File: src/rtl/guess_entry.sv
// Guess entry and attempt tracking for the code-check initiator.
// Assembles a four-digit hex guess, sends it, and scores the comparator's reply.
module guess_entry #(
  parameter int unsigned MAX_ATTEMPTS   = 8,
  parameter int unsigned RESULT_TIMEOUT = 15
) (
  input  logic        clk,
  input  logic        rst,
  input  logic [3:0]  digit_in,
  input  logic        digit_valid,
  input  logic        backspace,
  input  logic        submit,
  input  logic [2:0]  num_correct,
  input  logic        correct,
  input  logic        result_valid,
  output logic [15:0] my_input,
  output logic        send,
  output logic [2:0]  digit_count,
  output logic [3:0]  attempts_left,
  output logic [2:0]  last_score,
  output logic        busy,
  output logic        timeout_err,
  output logic        defused,
  output logic        exploded
);

  localparam int unsigned GW  = 16;
  localparam int unsigned CW  = 3;
  localparam int unsigned AW  = 4;
  localparam int unsigned SW  = 3;
  localparam int unsigned WCW = 8;

  typedef enum logic [2:0] {
    S_ENTRY,
    S_SEND,
    S_WAIT,
    S_DEFUSED,
    S_EXPLODED
  } state_t;

  state_t          state_q, state_d;
  logic [GW-1:0]   guess_q, guess_d;
  logic [CW-1:0]   count_q, count_d;
  logic [AW-1:0]   attempts_q, attempts_d;
  logic [SW-1:0]   score_q, score_d;
  logic [WCW-1:0]  wait_cnt_q, wait_cnt_d;
  logic            send_q, send_d;
  logic            busy_q, busy_d;
  logic            timeout_q, timeout_d;
  logic            defused_q, defused_d;
  logic            exploded_q, exploded_d;

  // State and registered outputs
  always_ff @(posedge clk) begin
    if (rst) begin
      state_q    <= S_ENTRY;
      guess_q    <= '0;
      count_q    <= '0;
      attempts_q <= AW'(MAX_ATTEMPTS);
      score_q    <= '0;
      wait_cnt_q <= '0;
      send_q     <= 1'b0;
      busy_q     <= 1'b0;
      timeout_q  <= 1'b0;
      defused_q  <= 1'b0;
      exploded_q <= 1'b0;
    end else begin
      state_q    <= state_d;
      guess_q    <= guess_d;
      count_q    <= count_d;
      attempts_q <= attempts_d;
      score_q    <= score_d;
      wait_cnt_q <= wait_cnt_d;
      send_q     <= send_d;
      busy_q     <= busy_d;
      timeout_q  <= timeout_d;
      defused_q  <= defused_d;
      exploded_q <= exploded_d;
    end
  end

  // Next-state and next-output logic
  always_comb begin
    state_d    = state_q;
    guess_d    = guess_q;
    count_d    = count_q;
    attempts_d = attempts_q;
    score_d    = score_q;
    wait_cnt_d = wait_cnt_q;
    timeout_d  = 1'b0;

    case (state_q)
      S_ENTRY: begin
        // submit beats backspace beats digit; a backspace on an empty guess still eats the digit
        if (submit && count_q == CW'(4)) begin
          state_d = S_SEND;
        end else if (backspace) begin
          if (count_q != '0) begin
            guess_d = {4'h0, guess_q[15:4]};
            count_d = count_q - CW'(1);
          end
        end else if (digit_valid && count_q != CW'(4)) begin
          guess_d = {guess_q[11:0], digit_in};
          count_d = count_q + CW'(1);
        end
      end
      S_SEND: begin
        state_d    = S_WAIT;
        wait_cnt_d = '0;
      end
      S_WAIT: begin
        if (result_valid) begin
          score_d    = num_correct;
          attempts_d = attempts_q - AW'(1);
          if (correct || num_correct == SW'(4)) begin
            state_d = S_DEFUSED;
          end else if (attempts_q == AW'(1)) begin
            state_d = S_EXPLODED;
          end else begin
            state_d = S_ENTRY;
            guess_d = '0;
            count_d = '0;
          end
        end else if (wait_cnt_q == WCW'(RESULT_TIMEOUT - 1)) begin
          state_d   = S_ENTRY;
          timeout_d = 1'b1;
        end else begin
          wait_cnt_d = wait_cnt_q + WCW'(1);
        end
      end
      S_DEFUSED, S_EXPLODED: begin
        state_d = state_q;
      end
      default: begin
        state_d = S_ENTRY;
      end
    endcase

    send_d     = (state_d == S_SEND);
    busy_d     = (state_d == S_SEND) || (state_d == S_WAIT);
    defused_d  = (state_d == S_DEFUSED);
    exploded_d = (state_d == S_EXPLODED);
  end

  assign my_input      = guess_q;
  assign send          = send_q;
  assign digit_count   = count_q;
  assign attempts_left = attempts_q;
  assign last_score    = score_q;
  assign busy          = busy_q;
  assign timeout_err   = timeout_q;
  assign defused       = defused_q;
  assign exploded      = exploded_q;

endmodule

File: config.mk
export PLATFORM = asap7
export DESIGN_NAME = guess_entry
export DESIGN_NICKNAME = d
export VERILOG_FILES = /design/src/rtl/guess_entry.sv
export SDC_FILE = /design/constraint.sdc
export NUM_CORES = 1
export LEC_CHECK = 0
export BUFFER_PORTS_ARGS = -buffer_cell BUFx2_ASAP7_75t_R
export CAP_MARGIN = 0
export CORE_MARGIN = 2
export CORE_UTILIZATION = 57
export CORNER = TC
export CTS_CLUSTER_DIAMETER = 10
export DETAILED_ROUTE_END_ITERATION = 8
export GPL_TIMING_DRIVEN = 0
export PLACE_DENSITY = 0.78
export SYNTH_ARGS = -nofsm -noshare
export SYNTH_HDL_FRONTEND = slang
export SYNTH_SLANG_ARGS = --single-unit
File: constraint.sdc
# times in ps, capacitances in fF
create_clock -name clk -period 280 [get_ports clk]
set_input_delay 56 -clock clk [delete_from_list [all_inputs] [get_ports clk]]
set_output_delay 56 -clock clk [all_outputs]
set_load 0.5 [all_outputs]
# Word level (Yosys, flattened, before mapping)
# Index checks and enable logic that the tools add are counted.
# op_classes
bitwise,1
n_addsub,4
eq_ne,21
mux,26
reduce_logical,13
# op_table
cell,count
2-to-1 mux 16 bit,7
2-to-1 mux 3 bit,12
case mux 16 bit (2 select lines),1
2-to-1 mux 8 bit,2
case mux 8 bit (2 select lines),1
== test 3 x 2 -> 1 bit (second input constant),4
== test 3 bit (second input constant),4
inequality test 2 bit (second input constant),6
case mux 3 bit (4 select lines),1
inequality test 3 bit (second input constant),3
adder 8 x 1 -> 8 bit (second input constant),1
== test 8 x 4 -> 1 bit (second input constant),1
AND reduction 7 bit,1
== test 3 x 1 -> 1 bit (second input constant),2
case mux 3 bit (2 select lines),1
== test 4 x 1 -> 1 bit (second input constant),1
nonzero test 2 bit,2
subtractor 4 x 1 -> 4 bit (second input constant),1
adder 3 x 1 -> 3 bit (second input constant),1
zero test 3 bit,1
AND reduction 3 bit,1
nonzero test 3 bit,1
OR reduction 3 bit,1
subtractor 3 x 1 -> 3 bit (second input constant),1
6 further kinds,8
# word_totals
input_bits,14
output_inout_bits,31
wordCells,76
regBits,42

# Logic depth before layout (Yosys ltp)
# Gate-level depths: netlist (run 1).
# logic_depth
depth_word,7
depth_mapped,8
depth_no_buf,5

# Least setup slack after synthesis (run 1)
# OpenSTA, ideal clock, no wires.
# synth_path
path_kind,flip-flop to flip-flop
start,register state_q[0]
end,"register guess_q[1], in the netlist my_input[1]"
n_path_buf,2
setup_time_ps,18.2
t_required_ps,261.8
path_stages_with_launch,8
synth_period_minus_slack_ps,260.8
slack_ps,19.2
arrival_ps,242.6
path_cell_list,DFFHQNx1 -> BUFx6f -> NAND2x2 -> OR3x2 -> OAI21x1 -> BUFx6f -> AND5x1 -> AO21x2
# synth_via
elab_chain_len,3
elab_cells_between_ends,11
cone_classes,eq/ne: 7; mux: 1; reduce/logical: 3
# synth_rtl
element,line_no,source
from (decl),41,"state_t state_q, state_d;"
from (signal assigned),68,state_q <= state_d;
== test 3 x 2 -> 1 bit or zero test 3 bit (tied branches),92,case (state_q)
"inequality test 2 bit (no line), or another cell as far along",n/a,
AND reduction 7 bit (no line),n/a,
to (signal assigned),69,guess_q <= guess_d;
to (decl),42,"logic [GW-1:0] guess_q, guess_d;"
# Parallel ways exist; a longest one is shown, timed or not.
# A chain may end at the register's enable or synchronous reset.

# Worst setup path in the final report (run 1)
# layout_path
start,"register count_q[1], in the netlist digit_count[1]"
end,"register guess_q[6], in the netlist my_input[6]"
# layout_via
elab_chain_len,4
elab_cells_between_ends,9
cone_classes,eq/ne: 5; reduce/logical: 4
# layout_rtl
element,line_no,source
from (decl),43,"logic [CW-1:0] count_q, count_d;"
from (signal assigned),70,count_q <= count_d;
inequality test 3 bit or == test 3 bit (tied branches),"102, 95",
logical AND 1 bit (on tied branches),"102, 95",
inequality test 3 bit (no line) or inequality test 2 bit (tied branches),n/a,
AND reduction 7 bit (no line) *,n/a,
# Mark *: on every way between the ends. The rest lies on a longest branch, timed or not.

==> flow_summary_export.csv, run 1 <==
group,metric,value,unit
critical_path,worst_path_max_delay_cell,"DFFHQNx2",
sta,holdWs,26.6,ps
critical_path,cp.required,324,ps
sta,min_period,277,ps
synth,yosys-top-cells-area,"DFFHQNx1, NOR2x1, AO21x1, AND5x1, INVx1",
placement,port_buffers,42,
sta,setup_viol_count_final,0,
detailed_routing,first_pass_iters,3,
detailed_routing,wl_per_cell,1.76,um
synth,ys_ff_latch,41,
cts,insertion_delay,56,ps
cells_and_area,n_antenna_cell,0,
cts,cts_sinks,41,
cts,htree_num_levels,2,
synth,syn_inst,278,
job,maxCapViolCount,0,
floorplanning,fp.dieW,11.7,um
cts,clock_path_buffers,2,
synth,ys_types,31,
sta,setup_slack,3.21,ps
synth,synth_largest_area_cell,"DFFHQNx1",
detailed_routing,wl_m4,73,um
floorplanning,row_count,27,
worst_hold_path,hold_path.class,"in2reg",
sta,skew,6.06,ps
sta,hold_viol_final,0,
placement,dpl_cell_area,38.5,um2
cells_and_area,area_growth,17.7,%
sta,relSlewSlack,0.752,
detailed_routing,drt_iter0_markers,46,
detailed_routing,routed_wl,685,um
synth,avgSynthCellArea,0.122,um2
detailed_routing,vias_per_cell,6.58,
placement,post-place-ws,4.26,ps
grt,first_global_vias,2404,
sta,finalSetupTns,0,ps
sta,fmax,3610,MHz
cts,cts_hold_buf,0,
synth,ys_async_sr_fraction,0,
cells_and_area,layout_commonest_cell,"BUFx2",
critical_path,crit_fanout,10,
synth,synth_top_area_share,0.353,
power_and_ir_drop,p_leak,39.5,nW
detailed_routing,wl_m2,286,um
synth,yosysSeqAreaShare,0.353,
power_and_ir_drop,vdd_drop_max,3.35,mV
floorplanning,start_util,0.610,
sta,rsz0062_at_grt,"false",
cts,clk_pin_slew,41,ps
run_status,status,"finished, final reports clean",
detailed_routing,dr_wl_m3,309,um
synth,netlist_area,33.8,um2
floorplanning,dieArea,137,um2
cts,numCtsBuffers,5,
floorplanning,pin_count,45,
cells_and_area,final_cell_mix,"BUFx2, INVx1, DFFHQNx1",
grt,gr-total-overflow,0,
cells_and_area,stdcell_area,39.8,um2
synth,synthFlopType,"DFFHQNx1",
floorplanning,die_h,11.7,um
critical_path,path_cells,"NAND2x1, OAI22x1, NAND3x2, BUFx3, AND5x1, AO21x2",
detailed_routing,vias,2565,
placement,dpl.hpwl,511,um
synth,synth_nets,293,
power_and_ir_drop,powerDensity,12600,nW/um2
placement,gp_congestion,0.566,
grt,grt_use_total,0.0620,
sta,fin_crit_sh,0.989,
sta,tightest_slew,79.4,ps
sta,slew_viol_final,0,
cells_and_area,drive_above_1_share,0.375,
critical_path,cp.arrival,321,ps
critical_path,worstSetupStartpointType,"flip-flop",
floorplanning,core,55.5,um2
cells_and_area,fin_nets,350,
grt,grt_max_degree,13,
detailed_routing,antenna_left,0,
synth,yosys_warnings,1,
critical_path,criticalPathCategory,"reg2reg",
detailed_routing,drcViolationCount,0,
cts,tritoncts,"done",
detailed_routing,routed.top_layer,"M5",
grt,grt_pass1_wl,1.12,mm
cts,cts_root_buffer,"BUFx2",
critical_path,max_stage_delay,82,ps
critical_path,worst_setup_path_end_kind,"flip-flop",
per-layer routing:
metal / up-vias / GRT usage
M1: 1056 / -
M2: 1343 / 0.145
M3: 140 / 0.114
M4: 26 / 0.0295
M5: 0 / 0.0141
M6: 0 / 0
M7: - / 0
metrics by stage:
stage	std cells	util	power, mW
CTS	384	0.708	0.483
global placement	374	0.693	0.397
global route	390	0.718	0.519
finish	390	0.718	0.503
detailed placement	374	0.693	0.398
floorplan	278	-	0.363
sequential cells by signal (all words and copies together), names as in the netlist, 3 cells and up:
register and count:
digit_count 3, attempts_left 4, last_score 3, state_q 3, my_input 16, wait_cnt_q 8
power by group:
| group | switching (mW) | leakage [nW] | internal, mW |
|---|---|---|---|
| logic | 0.102 | 29.8 | 0.100 |
| clock network | 0.0578 | 0.622 | 0.0297 |
| registers | 0.0153 | 9.11 | 0.197 |
| total | 0.175 | 39.5 | 0.327 |
cells in the mapped netlist (3+ instances only):
cell type and n:
OA211x2 9, AO21x2 11, OA21x2 5, XNOR2x2 4, OR3x1 11, NOR2x1 33
NAND2x1 12, AND4x1 5, OR4x1 3, AND2x2 8, DFFHQNx1 41, AND5x1 20
AOI21x1 3, OAI21x1 6, BUFx6f 5, AO21x1 30, OR2x2 4, INVx1 42
BUFx2 10
area by class of cell:
cell class                      instances  area (um2)
Buffer                                 18        1.75
Clock buffer                            7       0.554
Clock inverter                          1      0.0729
Fill cell                             306        15.7
Inverter                               42        1.84
Multi-Input combinational cell        177        18.3
Sequential cell                        41        12.0
Tap cell                               54        1.57
Timing Repair Buffer                   50        3.76
repair_timing:
action | in CTS | in global routing
setup buffers | 2 | 6
endpoints found under the setup margin | 6 | 11
pin swaps | 0 | 1
gates resized for setup | 1 | 1
logic make-up after synthesis:
family	Yosys count	synth area share
AND/OR/NAND/NOR	105	0.312
flip-flops	41	0.353
buffers and inverters	60	0.106
AO/OA/AOI/OAI	66	0.199
adder cells (fa/ha/maj)	1	0.00603
XOR/XNOR	5	0.0241
path summary, 6_finish.rpt:
kind | end | slack, ps | from | depth (start not counted)
worst max register to register | my_input[6] | 3 | digit_count[1] | 6
worst min-delay path | timeout_err | 27 | result_valid | 3
worst min register to register | state_q[2] | 70 | state_q[2] | 2
worst max-delay path | my_input[6] | 3 | digit_count[1] | 6
critical path: cells and delay by family, from the launching register on:
family / cells / cell delay, ps
simple gates: 3 / 104
flops: 1 / 82
compound gates: 2 / 40
buf+inv: 1 / 36
Power figures use the tool's default switching activity.
==> run 2, diff against run 1 <==
==> constraint.sdc (replaced) <==
# times in ps, capacitances in fF
create_clock -name clk -period 295 [get_ports clk]
set_input_delay 59 -clock clk [delete_from_list [all_inputs] [get_ports clk]]
set_output_delay 59 -clock clk [all_outputs]
set_load 0.5 [all_outputs]
==> flow_summary_export.csv, run 2 (synthesis gave the netlist of run 1 again) <==
group,metric,value,unit
floorplanning,die_h,11.7,um
detailed_routing,vias,2553,
detailed_routing,first_pass_iters,3,
power_and_ir_drop,powerDensity,11600,nW/um2
sta,skew,4.89,ps
sta,fin_crit_sh,0.962,
cells_and_area,largest_reg_flops,16,
critical_path,worst_setup_path_end_kind,"flip-flop",
cells_and_area,n_antenna_cell,0,
floorplanning,core,55.5,um2
sta,min_period,284,ps
critical_path,cp.required,339,ps
critical_path,cp.arrival,328,ps
cts,cts_root_buffer,"BUFx2",
power_and_ir_drop,vdd_drop_max,3.02,mV
cells_and_area,ff_latch_area,12.0,um2
cells_and_area,area_growth,15.6,%
detailed_routing,routed.top_layer,"M5",
cts,post_cts_resized,0,
grt,gr-total-overflow,0,
sta,tightest_slew,87.1,ps
cells_and_area,fin_nets,342,
critical_path,criticalPathCategory,"reg2reg",
cts,cts_sinks,41,
grt,grt_use_total,0.0614,
placement,port_buffers,42,
cts,cts_hold_buf,0,
cts,clock_path_buffers,2,
floorplanning,fp.dieW,11.7,um
detailed_routing,drcViolationCount,0,
grt,first_global_vias,2391,
cells_and_area,final_cell_mix,"BUFx2, INVx1, DFFHQNx1",
floorplanning,dieArea,137,um2
detailed_routing,wl_m2,278,um
cells_and_area,fillers,315,
placement,gp_congestion,0.566,
sta,hold_viol_final,0,
critical_path,crit_fanout,10,
floorplanning,row_count,27,
sta,fmax,3520,MHz
critical_path,worstSetupStartpointType,"flip-flop",
cells_and_area,multi_input_area,18.3,um2
detailed_routing,antenna_left,0,
detailed_routing,vias_per_cell,6.68,
detailed_routing,wl_per_cell,1.77,um
sta,rsz0062_at_grt,"false",
floorplanning,start_util,0.610,
cts,clk_pin_slew,39,ps
power_and_ir_drop,p_leak,38.3,nW
cts,numCtsBuffers,5,
job,maxCapViolCount,0,
sta,relSlewSlack,0.728,
cells_and_area,layout_commonest_cell,"BUFx2",
cts,tritoncts,"done",
cells_and_area,fin_util,0.704,
worst_hold_path,hold_path.class,"in2reg",
detailed_routing,drt_iter0_markers,66,
cts,htree_num_levels,2,
cells_and_area,drive_above_1_share,0.354,
run_status,status,"finished, final reports clean",
floorplanning,pin_count,45,
placement,dpl.hpwl,511,um
detailed_routing,wl_m4,80,um
grt,grt_max_degree,13,
grt,grt_pass1_wl,1.11,mm
sta,slew_viol_final,0,
detailed_routing,dr_wl_m3,299,um
cts,cts_setup_buffers,0,
detailed_routing,routed_wl,675,um
cts,insertion_delay,55,ps
sta,finalSetupTns,0,ps
sta,setup_viol_count_final,0,
-- run 2: path summary, 6_finish.rpt --
path,startpoint,slack (ps),depth (start not counted),end
worst max-delay path,digit_count[0],11,6,my_input[6]
worst min register to register,state_q[2],70,2,state_q[2]
worst max register to register,digit_count[0],11,6,my_input[6]
worst min-delay path,result_valid,29,3,timeout_err
-- run 2: power by group --
group / internal [mW] / total, mW / switching, mW
clock network: 0.0281 / 0.0831 / 0.0549
logic: 0.0773 / 0.168 / 0.0907
registers: 0.187 / 0.203 / 0.0164
-- run 2: layer usage --
| layer | up-vias | track usage |
|---|---|---|
| M1 | 1040 | - |
| M6 | 0 | 0 |
| M7 | - | 0 |
| M5 | 0 | 0.0141 |
| M2 | 1338 | 0.143 |
| M4 | 26 | 0.0309 |
| M3 | 149 | 0.112 |
-- run 2: stage by stage --
step	hold WS [ps]	instance area (um2)	std cells	power [mW]	worst slack (ps)
4_1_cts	29.2	39.1	382	0.454	13.5
3_3_place_gp	70.9	38.5	374	0.377	15.4
6_report	28.8	39.1	382	0.454	11.2
3_5_place_dp	71.0	38.5	374	0.378	16.7
2_1_floorplan	69.5	33.8	278	0.345	33.1
5_1_grt	26.1	39.1	382	0.469	3.28
-- run 2: final cells by class --
| type | count | area share |
|---|---|---|
| inverters | 42 | 0.0470 |
| clock inverters | 1 | 0.00186 |
| flip-flops and latches | 41 | 0.306 |
| multi-input cells | 177 | 0.468 |
| repair buffers | 42 | 0.0783 |
| clock buffers | 7 | 0.0142 |
| well taps | 54 | 0.0403 |
| plain buffers | 18 | 0.0447 |
-- run 2: worst max-delay path: stages, from the launching register on --
cell and delay, ps:
DFFHQNx1 82, NAND2x1 31, OAI22x1 23, NAND3x2 38, BUFx3 36, AND5x1 43
AO21x2 18
